File: src/rtl/shift_pkg.sv
// Shared types for the pipelined shifter: operation encoding and its width.
// Rotate support is selected by SHIFT_ROTATE_EN in shift_level and shift_unit_pipe.
package shift_pkg;

  typedef enum logic [1:0] {
    SHOP_SLL = 2'b00,
    SHOP_SRL = 2'b01,
    SHOP_SRA = 2'b10,
    SHOP_ROL = 2'b11
  } shop_t;

  localparam int SHOP_W = 2;

endpackage

File: src/rtl/shift_level.sv
// One combinational barrel-shifter level: shifts by DIST when en is set.
// SHIFT_ROTATE_EN adds the rotate path; without it ROL behaves as SLL.
module shift_level
  import shift_pkg::*;
#(
  parameter int WIDTH = 16,
  parameter int DIST  = 1
) (
  input  logic [WIDTH-1:0] data,
  input  logic             en,
  input  shop_t            op,
  input  logic             fill,
  output logic [WIDTH-1:0] shifted
);

  always_comb begin
    shifted = data;
    if (en) begin
      case (op)
        // fill is already 0 for SRL and the operand's original sign for SRA
        SHOP_SRL, SHOP_SRA: shifted = {{DIST{fill}}, data[WIDTH-1:DIST]};
`ifdef SHIFT_ROTATE_EN
        SHOP_ROL:           shifted = {data[WIDTH-1-DIST:0], data[WIDTH-1 -: DIST]};
`endif
        default:            shifted = {data[WIDTH-1-DIST:0], {DIST{1'b0}}};
      endcase
    end
  end

endmodule

File: src/rtl/shift_unit_pipe.sv
// Pipelined barrel shifter (SLL/SRL/SRA, ROL with SHIFT_ROTATE_EN) with valid/ready
// on both sides and a tag carried alongside each op.
module shift_unit_pipe
  import shift_pkg::*;
#(
  parameter int WIDTH       = 16,
  parameter int PIPE_STAGES = 2,
  parameter int TAG_W       = 4,
  localparam int SHAMT_W    = $clog2(WIDTH) + 1
) (
  input  logic               clk,
  input  logic               rst_n,
  input  logic               flush,
  input  logic               in_valid,
  output logic               in_ready,
  input  shop_t              in_op,
  input  logic [WIDTH-1:0]   in_data,
  input  logic [SHAMT_W-1:0] in_shamt,
  input  logic [TAG_W-1:0]   in_tag,
  output logic               out_valid,
  input  logic               out_ready,
  output logic [WIDTH-1:0]   out_data,
  output logic [TAG_W-1:0]   out_tag
);

  // Handshake: a transfer occurs on a rising edge where valid & ready are both 1.
  // A stage loads when it is empty or its content moves on in the same cycle;
  // in_ready depends only on stage occupancy, out_ready and flush.

  localparam int N   = PIPE_STAGES;
  localparam int LVL = $clog2(WIDTH);
  localparam int C   = (LVL + N - 1) / N;

  logic [N-1:0]       v_q;
  logic [WIDTH-1:0]   d_q    [N];
  shop_t              op_q   [N];
  logic [SHAMT_W-1:0] sh_q   [N];
  logic               sign_q [N];
  logic [TAG_W-1:0]   tag_q  [N];

  logic [N-1:0]       s_v;
  logic [WIDTH-1:0]   s_d    [N];
  shop_t              s_op   [N];
  logic [SHAMT_W-1:0] s_sh   [N];
  logic               s_sign [N];
  logic [TAG_W-1:0]   s_tag  [N];
  logic [WIDTH-1:0]   raw    [N];
  logic [WIDTH-1:0]   nxt_d  [N];
  logic [WIDTH-1:0]   fin_d;
  logic [N-1:0]       load;

  logic [WIDTH-1:0]   lvl_in  [LVL];
  logic [WIDTH-1:0]   lvl_out [LVL];

  // Stage inputs: stage 0 sees the port, later stages see the previous register.
  always_comb begin
    s_v[0]    = in_valid;
    s_d[0]    = in_data;
    s_op[0]   = in_op;
    s_sh[0]   = in_shamt;
    s_sign[0] = in_data[WIDTH-1];
    s_tag[0]  = in_tag;
    for (int s = 1; s < N; s++) begin
      s_v[s]    = v_q[s-1];
      s_d[s]    = d_q[s-1];
      s_op[s]   = op_q[s-1];
      s_sh[s]   = sh_q[s-1];
      s_sign[s] = sign_q[s-1];
      s_tag[s]  = tag_q[s-1];
    end
  end

  // Stage s can load if out_ready or any stage from s to the last is empty.
  always_comb begin
    for (int s = 0; s < N; s++) begin
      load[s] = out_ready;
      for (int j = s; j < N; j++) begin
        if (!v_q[j]) load[s] = 1'b1;
      end
    end
  end

  assign in_ready = load[0] & ~flush;

  for (genvar k = 0; k < LVL; k++) begin : g_lvl
    localparam int S = k / C;
    logic fill;
    assign fill = (s_op[S] == SHOP_SRA) & s_sign[S];
    if (k % C == 0) begin : g_first
      assign lvl_in[k] = s_d[S];
    end else begin : g_chain
      assign lvl_in[k] = lvl_out[k-1];
    end
    shift_level #(.WIDTH(WIDTH), .DIST(1 << k)) u_level (
      .data    (lvl_in[k]),
      .en      (s_sh[S][k]),
      .op      (s_op[S]),
      .fill    (fill),
      .shifted (lvl_out[k])
    );
  end

  for (genvar s = 0; s < N; s++) begin : g_stage
    localparam int LO = s * C;
    localparam int HI = ((s + 1) * C < LVL) ? (s + 1) * C : LVL;
    if (HI > LO) begin : g_levels
      assign raw[s] = lvl_out[HI-1];
    end else begin : g_pass
      assign raw[s] = s_d[s];
    end
  end

  // Over-range amounts are resolved once, on the way into the last register.
  always_comb begin
    fin_d = raw[N-1];
    if (s_sh[N-1][SHAMT_W-1]) begin
      case (s_op[N-1])
        SHOP_SRA: fin_d = {WIDTH{s_sign[N-1]}};
`ifdef SHIFT_ROTATE_EN
        SHOP_ROL: fin_d = raw[N-1];
`endif
        default:  fin_d = '0;
      endcase
    end
  end

  always_comb begin
    for (int s = 0; s < N; s++) nxt_d[s] = raw[s];
    nxt_d[N-1] = fin_d;
  end

  always_ff @(posedge clk or negedge rst_n) begin
    if (!rst_n) begin
      v_q <= '0;
      for (int s = 0; s < N; s++) begin
        d_q[s]    <= '0;
        op_q[s]   <= SHOP_SLL;
        sh_q[s]   <= '0;
        sign_q[s] <= 1'b0;
        tag_q[s]  <= '0;
      end
    end else if (flush) begin
      v_q <= '0;
    end else begin
      for (int s = 0; s < N; s++) begin
        if (load[s]) begin
          v_q[s] <= s_v[s];
          // Payload only moves with a valid op so a bubble never disturbs held data.
          if (s_v[s]) begin
            d_q[s]    <= nxt_d[s];
            op_q[s]   <= s_op[s];
            sh_q[s]   <= s_sh[s];
            sign_q[s] <= s_sign[s];
            tag_q[s]  <= s_tag[s];
          end
        end
      end
    end
  end

  assign out_valid = v_q[N-1];
  assign out_data  = d_q[N-1];
  assign out_tag   = tag_q[N-1];

endmodule

File: config.mk
export PLATFORM = asap7
export DESIGN_NAME = shift_unit_pipe
export DESIGN_NICKNAME = d
export VERILOG_FILES = /design/src/rtl/shift_pkg.sv /design/src/rtl/shift_level.sv /design/src/rtl/shift_unit_pipe.sv
export SDC_FILE = /design/constraint.sdc
export NUM_CORES = 1
export LEC_CHECK = 0
export BUFFER_PORTS_ARGS = -buffer_cell BUFx2_ASAP7_75t_R
export CORE_ASPECT_RATIO = 1.5
export CORE_MARGIN = 1.5
export CORE_UTILIZATION = 35
export CORNER = WC
export CTS_CLUSTER_DIAMETER = 8
export DETAILED_ROUTE_END_ITERATION = 16
export SYNTH_ARGS = -nofsm -noshare
export SYNTH_HDL_FRONTEND = slang
export SYNTH_HIERARCHICAL = 1
export SYNTH_MINIMUM_KEEP_SIZE = 0
export SYNTH_SLANG_ARGS = --single-unit
File: constraint.sdc
# times in ps, capacitances in fF
create_clock -name clk -period 670 [get_ports clk]
set_clock_uncertainty 20 [all_clocks]
set_input_delay 33.5 -clock clk [delete_from_list [all_inputs] [get_ports clk]]
set_output_delay 33.5 -clock clk [all_outputs]
set_load 3 [all_outputs]
# Word level (Yosys, flattened, before mapping)
# Cells that the tools add are included.
totals:
  ramBits: 0
  n_memories: 0
  inputBits: 32
  romBits: 0
  reg_bits: 50
  word_cells: 39
  latchBits: 0
classes:
  eq_ne: 4
  multipliers: 0
  n_lt_le_gt_ge: 0
  n_bitwise: 4
  addsub: 0
  n_mux: 16
  reduce_logical: 6
  n_div: 0
  shift: 0
op_table:
  columns: ["operator", "n"]
  rows:
  - ["$mux W16", 10]
  - ["$reduce_and A3 Y1", 2]
  - ["$mux W1", 5]
  - ["$eq A2 B1 Y1 const B", 2]
  - ["$eq A2 B2 Y1 const B", 2]
  - ["$reduce_bool A2 Y1", 2]
  - ["$reduce_or A2 Y1", 2]
  - ["$and A1 B1 Y1", 3]
  - ["$mux W2", 1]
  - ["$not A1 Y1", 1]

# Longest topological paths before layout
# Gate-level depths: netlist of run 1.
depth:
  ltp_word: 7
  ltp_mapped: 10
  mapped_depth_nobuf: 8

# Cells and area by module
# Netlist of run 1, hierarchy kept.
by_module_without_submodules:
  columns: ["module", "area_per_inst_um2", "cells_each", "seq_area_each_um2", "n_inst"]
  rows:
  - ["shift_unit_pipe", 36.217, 248, 18.196, 1]
  - ["shift_level at g_lvl[0].u_level", 5.599, 52, 0.000, 1]
  - ["shift_level at g_lvl[1].u_level", 5.234, 48, 0.000, 1]
  - ["shift_level at g_lvl[2].u_level", 4.636, 40, 0.000, 1]
  - ["shift_level at g_lvl[3].u_level", 3.995, 38, 0.000, 1]

# Worst setup path before layout of run 1
# Ideal clock, no wire load.
synth_timing:
  path_kind: "register to register"
  from: "reg op_q[2] (netlist bit)"
  to: "reg d_q (netlist bit out_data[15])"
  path_buffers: 2
  stages_incl_launch_ff: 11
  slack_ps: 112.4
  t_arrival_ps: 525.6
  path_cell_list: "DFFASRHQNx1 BUFx2 INVx1 XNOR2x1 BUFx3 AND3x1 AO221x2 AND2x2 AO221x2 AO32x1 OA21x2"
synth_rtl:
  columns: ["item", "line", "text"]
  rows:
  - ["from (decl)", "shift_unit_pipe.sv:36", "shop_t op_q [N];"]
  - ["from (signal, indexed assignment)", "shift_unit_pipe.sv:151", "op_q[s] <= s_op[s];"]
  - ["to (signal, indexed assignment)", "shift_unit_pipe.sv:150", "d_q[s] <= nxt_d[s];"]
  - ["to (decl)", "shift_unit_pipe.sv:35", "logic [WIDTH-1:0] d_q [N];"]

==> results of run 1 <==
per-stage QoR:
stage / total power (uW) / setup slack (ps) / hold slack [ps] / instance area [um^2]
after CTS: 227 / 118 / 4.92 / 64.0
after floorplan: 176 / 112 / -14.7 / 57.7
after detailed placement: 188 / 124 / 40.0 / 61.0
final: 226 / 111 / 8.23 / 64.0
after global routing: 235 / 91.9 / 4.00 / 64.0
after global placement: 187 / 130 / 39.3 / 61.0
cells in the final DEF (no fill, tap or decap), types with 2 or more instances in the layout:
cell type	netlist	layout
TIEHIx1	1	48
BUFx4	0	5
AOI21x1	6	6
XNOR2x2	3	3
NOR2x1	2	2
AO22x1	7	7
AND3x1	32	32
AND2x2	62	62
NAND2x1	27	27
INVx1	50	50
BUFx2	36	89
XOR2x2	4	4
AO21x1	24	24
OA21x2	16	16
AO221x2	16	16
OAI22x1	26	26
DFFASRHQNx1	48	48
AO32x1	16	16
AO221x1	33	33
state kept, by name, summed over array words and instances, names as in the netlist:
name and cells:
out_data 16, s_tag 4, d_q 16, s_sign 1, s_sh 3, op_q 2
v_q 2, out_tag 4
power breakdown:
group          total [uW]  internal (uW)  leakage, uW  switching [uW]
Sequential           81.0           72.8        0.114            8.07
Clock                37.6           16.2       0.0139            21.3
Combinational         107           52.1        0.454            54.8
Total                 226            141        0.582            84.2
what timing repair did:
item	in CTS	in global routing
hold buffers	29	0
resized for setup	0	0
hold endpoints to repair	41	0
final cells by class:
| type | count | area (um^2) |
|---|---|---|
| Inverter | 50 | 2.19 |
| Tie cell | 48 | 2.10 |
| Clock inverter | 1 | 0.0875 |
| Sequential cell | 48 | 18.2 |
| Timing Repair Buffer | 89 | 6.50 |
| Fill cell | 772 | 91.2 |
| Clock buffer | 7 | 0.758 |
| Tap cell | 112 | 3.27 |
| Multi-Input combinational cell | 279 | 30.9 |
worst register-to-register path, delay by kind of cell (launching register included):
family | cells | stage delay (ps)
buffers and inverters | 2 | 189
and+or+nand+nor | 1 | 32
DFF | 1 | 106
AOI/OAI and AO/OA | 4 | 206
logic make-up (layout without fill, tap and decap cells):
family,after synthesis,after routing
flops,48,48
compound gates,144,144
buf+inv,98,147
other cells,1,48
xor+xnor,8,8
simple gates,127,127
cells in the mapped netlist, types with 2 or more instances:
library cell,instances,area (um^2)
AO21x1,24,2.10
AO221x1,33,4.81
AO32x1,16,1.87
AO221x2,16,2.57
BUFx3,4,0.350
OAI22x1,26,3.79
NAND2x1,27,2.36
AO22x1,7,0.919
BUFx6f,6,0.875
NOR2x1,2,0.175
BUFx12f,2,0.525
AOI21x1,6,0.700
INVx1,50,2.19
BUFx2,36,2.62
AND2x2,62,5.42
XNOR2x2,3,0.481
XOR2x2,4,0.642
DFFASRHQNx1,48,18.2
AND3x1,32,2.80
OA21x2,16,1.63
metal layers:
layer	part of all wire, %	GRT usage, %	wire, um
M7	0	0	0
M6	0	0	0
M5	3.9	2.04	44
M4	4.6	0.993	52
M3	55	12.5	620
M2	36	10.9	403
worst paths after layout:
kind / depth (start not counted) / slack [ps] / startpoint / end
min in group asynchronous: 4 / 10 / rst_n / out_tag[1]$_DFFE_PN0P_
setup / recovery: 7 / 111 / s_sh[2]$_DFFE_PN0P_ / out_data[14]$_DFFE_PN0P_
max in group asynchronous: 4 / 551 / rst_n / d_q[20]$_DFFE_PN0P_
hold reg to reg: 1 / 62 / s_tag[2]$_DFFE_PN0P_ / s_tag[2]$_DFFE_PN0P_
hold / removal: 5 / 8 / in_tag[0] / s_tag[0]$_DFFE_PN0P_
setup reg to reg: 7 / 111 / s_sh[2]$_DFFE_PN0P_ / out_data[14]$_DFFE_PN0P_
==> results.md, run 1 <==
* Outcome: complete, no violations
* Num CTS Buffers at 5
* Area Overhead vs Synth at 14.9%
* DR vias/cell at 6.61
* Vias in the first global route at approximately 4000
* Cells after synthesis at 426
* Die H at roughly 18 um
* Simple-Gate Fraction of Synth Area at between 20% and 30%
* CP startpoint kind: flop
* WL final at roughly 1100 um
* Initial Util at approximately 36%
* Die X-Extent at 13.3 um
* Cell variety after synth at 26
* XOR/XNOR Fraction of Synth Area at about 2.3%
* Power per cell area at 3530 nW/um^2
* Crit path max fanout at 18
* Final setup viols at 0
* Max IR drop VDD at between 1 and 1.5 mV
* Core Util, Final at just over 40%
* Max_cap viols at 0
* Slew @ Worst Pin at roughly 230 ps
* Compound-Gate Fraction of Synth Area at around 33%
* Vias post-DR at roughly 4200
* Delay-heaviest family, CP: compound AO/OA/AOI/OAI gates
* Leak at roughly 0.58 uW
* Later-pin clock latency in the skew report at 84 ps
* Worst Path Buf+Inv at 2
* Cells after DPL at between 500 and 600
* DP Wirelength at between 800 and 900 um
* CTS Sinks at 48
* GRT Resource Usage Total at 5.48%
* Final GP Congestion at between 0.5 and 0.6
* Final ANT Viol Nets at 0
* Fin cells at ~630
* PortBufs at 53
* RSZ-0062 raised after global routing: no
* Postcts setup bufs at 0
* Num ports at 54
* Final Cycle Share at ~83%
* Highest clock rate at between 1500 and 2000 MHz
* Cell with the largest stage delay on the worst path: DFFASRHQNx1
* Antenna cells at 0
* Initial DRC Count at roughly 150
* Mapped Area at approximately 56 um^2
* Clock Tree Root: BUFx4
* Pin count of the biggest net entering global routing at 30
* Net total in the final layout at 553
* Min Tclk post-route at approximately 560 ps
* Slew Limit Fails at 0
* CP peak stage delay at roughly 110 ps
* Ratio of cells with drive above 1 in the final layout at between 30% and 40%
* Largest family of logic cells by synthesized area: compound AO/OA/AOI/OAI gates
* Critical path class: flop to flop
* Syn avg cell area at about 0.13 um^2
* First-pass DRT Iterations at 4
* Sum Neg Setup Slack at 0 ps
* CTS tree: built
* Dominant synthesized flop cell: DFFASRHQNx1
* Die area at between 200 and 250 um^2
* Max_slew headroom at 27.5%
* Required @ worst endpoint at between 700 and 800 ps
* CORE AREA at ~160 um^2
* Setup crit end kind: flop
* Adder-cell share of the synthesized area at 0%
* Yosys warnings at 36
* Hold violation count in the final report at 0
* Critical Path AT at approximately 620 ps
* Hold/Removal Path Class: primary input to flop
* GRT overflow at 0
* Seq/Total Area, Yosys at 32.7%
* Cell Chain, Critical Path: INVx1 > INVx1 > AO221x2 > AND2x2 > AO221x2 > AO32x1 > OA21x2
* H-tree depth at 2
* Max Buffers Root-to-Sink at 2
* Yosys reg bits at between 40 and 50
* # DRC at 0
* Row count at between 50 and 60
* First-pass GRT wire length at approximately 1800 um
* Clock-pin slew on the worst setup and hold paths at 42 ps
* WL per Instance at roughly 1.8 um
* Async S/R FF share, synth at between 90% and 100%
(Power assumes the default switching activity.)
==> run 2, diff against run 1 <==
Clock period 670 ps to 510 ps, I/O delays scaled along.
==> results.md, run 2 (synthesis results as in run 1) <==
* Outcome: complete, no violations
* RSZ-0062 raised after global routing: no
* Vias in the first global route at 4028 (+2.0%)
* Worst Path Buf+Inv at 2 (unchanged)
* Min Tclk post-route at 496 ps (-62.8 ps)
* Clock Tree Root: BUFx4
* Crit path max fanout at 18 (unchanged)
* Max_slew headroom at 28.9% (+1.4 points)
* Setup crit end kind: flop
* Critical Path AT at 533 ps (-84 ps)
* # fillers at 795 (+3.0%)
* Max IR drop VDD at 2.20 mV (+56%)
* Critical path class: flop to flop
* Final GP Congestion at 0.545 (-5.9%)
* Routing usage on M3 at 12.6% (+0.17 points)
* CTS Sinks at 48 (unchanged)
* Power per cell area at 4590 nW/um^2 (+30%)
* First-pass DRT Iterations at 4 (unchanged)
* Worst r2r src: op_q[3]$_DFFE_PN0P_
* First-pass GRT wire length at 1840 um (-0.70%)
* Leak at 0.602 uW (+3.5%)
* Num CTS Buffers at 5 (unchanged)
* Final ANT Viol Nets at 0 (unchanged)
* Die H at 18.4 um (unchanged)
* GRT overflow at 0 (unchanged)
* Register area at 18.2 um^2 (unchanged)
* CTS tree: built
* Initial DRC Count at 130 (-15%)
* Cells after DPL at 603 (+1.0%)
* Later-pin clock latency in the skew report at 85 ps (about the same)
* Clock-pin slew on the worst setup and hold paths at 42 ps (about the same)
* Area Overhead vs Synth at 17.1%
* Grt M2 use at 10.5% (-0.40 points)
* GRT Resource Usage Total at 5.41% (-0.070 points)
* CORE AREA at 155 um^2 (unchanged)
* Most common cell after layout, fill and taps aside: BUFx2
* Critical path origin: op_q[3]$_DFFE_PN0P_
* Hold violation count in the final report at 0 (unchanged)
* Multi-input logic area at 30.9 um^2 (about the same)
* Fin cells at 648 (+2.2%)
* Final Cycle Share at 97.2% (+14 points)
* WL final at 1090 um (-2.7%)
* Final setup viols at 0 (unchanged)
* PortBufs at 53 (unchanged)
* Initial Util at 35.9% (unchanged)
* Highest clock rate at 2020 MHz (+13%)
* Most frequent cells in the layout: 97 x BUFx2, 62 x AND2x2, 48 x INVx1, 48 x DFFASRHQNx1, 48 x TIEHIx1
* # DRC at 0 (unchanged)
* DR vias/cell at 6.55 (-1.0%)
* Slew Limit Fails at 0 (unchanged)
* CP startpoint kind: flop
* Hold Worst Slack at 4.57 ps (-3.67 ps)
* WL per Instance at 1.68 um (-4.8%)
* Core Util, Final at 42.0% (+0.80 points)
* GRT busiest layer: M3
* GR Util M4 at 1.30% (+0.30 points)
* Total power at 299 uW (+33%)
* Hold path start: in_data[15]
* Hold/Removal Path Class: primary input to flop
* DP Wirelength at 866 um (-3.2%)
* Net total in the final layout at 567 (+2.5%)
* Delay-heaviest family, CP: compound AO/OA/AOI/OAI gates
* Max_cap viols at 0 (unchanged)
* H-tree depth at 2 (unchanged)
* Die area at 245 um^2 (unchanged)
* Cell with the largest stage delay on the worst path: DFFASRHQNx1
* Max Buffers Root-to-Sink at 2 (unchanged)
* Row count at 56 (unchanged)
* Fin worst setup slack at 14.2 ps (-97.2 ps)
* Antenna cells at 0 (unchanged)
* Ratio of cells with drive above 1 in the final layout at 40.9% (+2.2 points)
* Required @ worst endpoint at 547 ps (-182 ps)
* Num ports at 54 (unchanged)
* Pin count of the biggest net entering global routing at 29 (-3.3%)
* CP peak stage delay at 113 ps (+7 ps)
* Cell Chain, Critical Path: INVx2 > BUFx2 > XOR2x2 > AND3x2 > AO221x2 > AO32x1 > OA21x2
* Slew @ Worst Pin at 227 ps (-4.49 ps)
* Pre-CTS setup slack at 19.9 ps (-104 ps)
* Die X-Extent at 13.3 um (unchanged)
* Vias post-DR at 4242 (+1.2%)
==> run 2: cell types whose count changed in the layout (fill, tap and decap cells not counted) <==
cell    change
AND3x2      +1
INVx1       -2
BUFx2       +8
INVx3       +1
INVx5       +1
BUFx3       +4
AND3x1      -1
INVx2       +1
BUFx6f      +1
==> run 2: stage by stage <==
stage | instance area (um^2) | setup TNS (ps)
final | 65.2 | 0
after global routing | 65.2 | 0
after CTS | 65.1 | 0
after detailed placement | 61.6 | 0
after global placement | 61.6 | 0
after floorplan | 57.8 | -32.6
==> run 2: cell type report <==
cell class	instances	area share (%)
Sequential cell	48	27.9
Multi-Input combinational cell	279	47.4
Timing Repair Buffer	103	11.7
Clock inverter	2	0.268
Tie cell	48	3.22
Inverter	50	3.44
Clock buffer	6	1.05
Tap cell	112	5.01
==> run 2: worst paths after layout <==
kind | end | slack [ps] | cells after the start
worst min-delay path | s_sign[0]$_DFFE_PN0P_ | 5 | 5
min in group asynchronous | d_q[30]$_DFFE_PN0P_ | 21 | 5
worst max-delay path | out_data[10]$_DFFE_PN0P_ | 14 | 7
worst max register to register | out_data[10]$_DFFE_PN0P_ | 14 | 7
worst min register to register | s_tag[2]$_DFFE_PN0P_ | 62 | 1
max in group asynchronous | out_data[4]$_DFFE_PN0P_ | 370 | 5
==> run 2: where the power goes <==
| part | switching (uW) | total (uW) | leakage [uW] | internal [uW] |
|---|---|---|---|---|
| sequential | 9.54 | 105 | 0.114 | 95.6 |
| combinational | 73.4 | 145 | 0.474 | 71.1 |
| clock | 28.5 | 49.3 | 0.0144 | 20.8 |
| total | 111 | 299 | 0.602 | 187 |
==> run 2: worst reg2reg max path: cells and delay by family, from the launching register on <==
kind | cells | stage delay, ps
buf+inv | 2 | 101
compound gates | 3 | 121
flops | 1 | 113
simple gates | 1 | 60
xor+xnor | 1 | 54
==> run 2: what timing repair did <==
item                                   in CTS  in global routing
endpoints found under the hold margin      40                  0
hold buffers                               36                  0
setup endpoints to repair                   0                  4
setup buffers                               0                  1
gates resized for setup                     0                  1
==> run 2: routing by layer <==
metal,vias to the layer above,routed length (um)
M3,156,615
M1,1688,-
M2,2371,391
M7,-,0
M4,27,54
M5,0,28
M6,0,0
==> run 3, diff against run 2 <==
Settings changed: MAX_ROUTING_LAYER set to M5.
==> results.md, run 3 (synthesis results as in run 1) <==
* Leak at 0.600 uW (-0.30%)
* WL per Instance at 1.69 um (+0.22%)
* Max_slew headroom at 27.5% (-1.4 points)
* Critical Path AT at 530 ps (-2 ps)
* Internal at 188 uW (about the same)
* Reg2Reg Depth at 8 (+1)
* Initial Util at 35.9% (unchanged)
* Vias post-DR at 4274 (+0.75%)
* Num ports at 54 (unchanged)
* Ratio of cells with drive above 1 in the final layout at 40.4% (-0.41 points)
* Critical path class: flop to flop
* PortBufs at 53 (unchanged)
* Worst R2R End: out_data[4]$_DFFE_PN0P_
* Vias in the first global route at 4015 (-0.32%)
* Final Cycle Share at 96.9% (-0.33 points)
* WHS Path Cells at 5 (unchanged)
* CTS tree: built
* CP startpoint kind: flop
* Clock Power Share at 16.1% (-0.3 points)
* DR vias/cell at 6.62 (+1.1%)
* Slew @ Worst Pin at 232 ps (+4.59 ps)
* Most common cell after layout, fill and taps aside: BUFx2
* GRT busiest layer: M3
* Num CTS Buffers at 5 (unchanged)
* Outcome: complete, no violations
* Row count at 56 (unchanged)
* Grt M2 use at 10.6% (+0.16 points)
* Max IR drop VDD at 2.01 mV (-8.9%)
* CTS Sinks at 48 (unchanged)
* Crit path max fanout at 13 (-5)
* M3 routed WL at 600 um (-2.4%)
* Register-to-register setup slack at 16 ps (+2 ps)
* Die H at 18.4 um (unchanged)
* Hold/Removal Path Class: primary input to flop
* Min Tclk post-route at 494 ps (-1.69 ps)
* Initial DRC Count at 135 (+3.8%)
* Postcts setup bufs at 0 (unchanged)
* First-pass DRT Iterations at 4 (unchanged)
* CORE AREA at 155 um^2 (unchanged)
* Die X-Extent at 13.3 um (unchanged)
* CP peak stage delay at 113 ps (about the same)
* Clock Tree Root: BUFx4
* Routing usage on M3 at 12.5% (-0.14 points)
* Most used cell, CP: AND3x1
* # DRC at 0 (unchanged)
* Final setup viols at 0 (unchanged)
* RSZ-0062 raised after global routing: no
* Pre-CTS setup slack at 20.1 ps (+0.159 ps)
* Required @ worst endpoint at 546 ps (about the same)
* M4 WL at 69 um (+28%)
* P_sw at 110 uW (-1.5%)
* GRT overflow at 0 (unchanged)
* DP Wirelength at 868 um (+0.20%)
* First-pass GRT wire length at 1840 um (about the same)
* Core Util, Final at 42.0% (-0.085 points)
* Final ANT Viol Nets at 0 (unchanged)
* Max Buffers Root-to-Sink at 2 (unchanged)
* Max_cap viols at 0 (unchanged)
* Final GP Congestion at 0.593 (+8.8%)
* GRT Resource Usage Total at 7.01% (+1.6 points)
* Most frequent cells in the layout: 95 x BUFx2, 62 x AND2x2, 48 x INVx1, 48 x DFFASRHQNx1, 48 x TIEHIx1
* Later-pin clock latency in the skew report at 83 ps (about the same)
* DRT M2 WL at 387 um (-1.0%)
* WL final at 1090 um (about the same)
* Hold violation count in the final report at 0 (unchanged)
* H-tree depth at 2 (unchanged)
* Antenna cells at 0 (unchanged)
* Slew Limit Fails at 0 (unchanged)
* Power per cell area at 4580 nW/um^2 (-0.32%)
* Highest clock rate at 2020 MHz (+0.34%)
* Net total in the final layout at 566 (-0.18%)
* Area Overhead vs Synth at 16.9%
* Cell Chain, Critical Path: INVx4 > XOR2x2 > AND3x1 > AO221x2 > AND3x1 > AO21x1 > AO32x1 > OA21x2
* Comb pwr share at 48.6% (+0.2 points)
* Clock-pin slew on the worst setup and hold paths at 39 ps (-3 ps)
* Pin count of the biggest net entering global routing at 29 (unchanged)
* Sequential share of power at 35.3% (+0.2 points)
* Worst r2r src: op_q[2]$_DFFE_PN0P_
* Cell with the largest stage delay on the worst path: DFFASRHQNx1
* Hold path start: in_data[15]
* Hold endpoint: s_sign[0]$_DFFE_PN0P_
* Setup crit end kind: flop
* Switching Fraction at 36.8% (-0.37 points)
* Fin worst setup slack at 15.9 ps (+1.69 ps)
* GR Util M4 at 1.18% (-0.11 points)
* Die area at 245 um^2 (unchanged)
==> run 3: changes by cell type in the layout (fill, tap and decap cells not counted) <==
cell    delta
INVx3      -1
AND3x1     +1
AND3x2     -1
BUFx3      +1
INVx5      -1
BUFx10     +1
INVx4      +1
BUFx8      -1
BUFx2      -2
==> run 3: through the flow <==
stage	std cells	power (uW)	area, um^2	TNS [ps]	hold WS [ps]
global placement	603	248	61.6	0	31.3
global route	646	311	65.1	0	2.24
detailed placement	603	249	61.6	0	32.5
finish	646	298	65.1	0	7.26
CTS	645	300	65.0	0	0.849
floorplan	473	232	57.8	-32.6	-22.7
==> run 3: metal layers <==
metal	vias to the layer above	share of wire [%]
M1	1685	-
M2	2325	36
M3	233	55
M4	31	6.3
M5	0	2.8
M6	0	0
M7	-	0
==> run 3: critical path, delay by kind of cell (launching register included) <==
family,cells,cell delay (ps)
AOI/OAI and AO/OA,4,135
xor gates and xnor gates,1,76
buffers and inverters,1,25
DFF,1,113
and+or+nand+nor,2,97
==> run 3: power by group through the flow <==
stage | combinational [uW] | sequential [uW] | clock (uW)
6_report | 145 | 105 | 47.9
5_1_grt | 153 | 106 | 51.5
4_1_cts | 145 | 105 | 49.0
3_5_place_dp | 141 | 108 | 0
3_3_place_gp | 141 | 107 | 0
2_1_floorplan | 125 | 107 | 0
==> run 3: repair_timing <==
action,CTS,global route
setup endpoints to repair,0,3
endpoints found under the hold margin,40,10
gates resized for setup,0,1
hold buffers,35,1
==> run 3: worst max path at each step <==
| stage | startpoint | to | depth (start not counted) |
|---|---|---|---|
| final | op_q[2]$_DFFE_PN0P_ | out_data[4]$_DFFE_PN0P_ | 8 |
| after CTS | op_q[3]$_DFFE_PN0P_ | out_data[8]$_DFFE_PN0P_ | 7 |
| after detailed placement | op_q[3]$_DFFE_PN0P_ | out_data[8]$_DFFE_PN0P_ | 7 |
| after global routing | op_q[2]$_DFFE_PN0P_ | out_data[7]$_DFFE_PN0P_ | 8 |
| after global placement | op_q[3]$_DFFE_PN0P_ | out_data[8]$_DFFE_PN0P_ | 7 |
| after floorplan | op_q[2]$_DFFE_PN0P_ | out_data[15]$_DFFE_PN0P_ | 10 |
==> run 3: area by class of cell <==
cell class | count | area (um^2)
fillers | 803 | 90.0
clock inverters | 1 | 0.0875
repair buffers | 102 | 7.60
multi-input cells | 279 | 30.9
well taps | 112 | 3.27
clock buffers | 6 | 0.714
inverters | 50 | 2.25
flip-flops and latches | 48 | 18.2
tie cells | 48 | 2.10
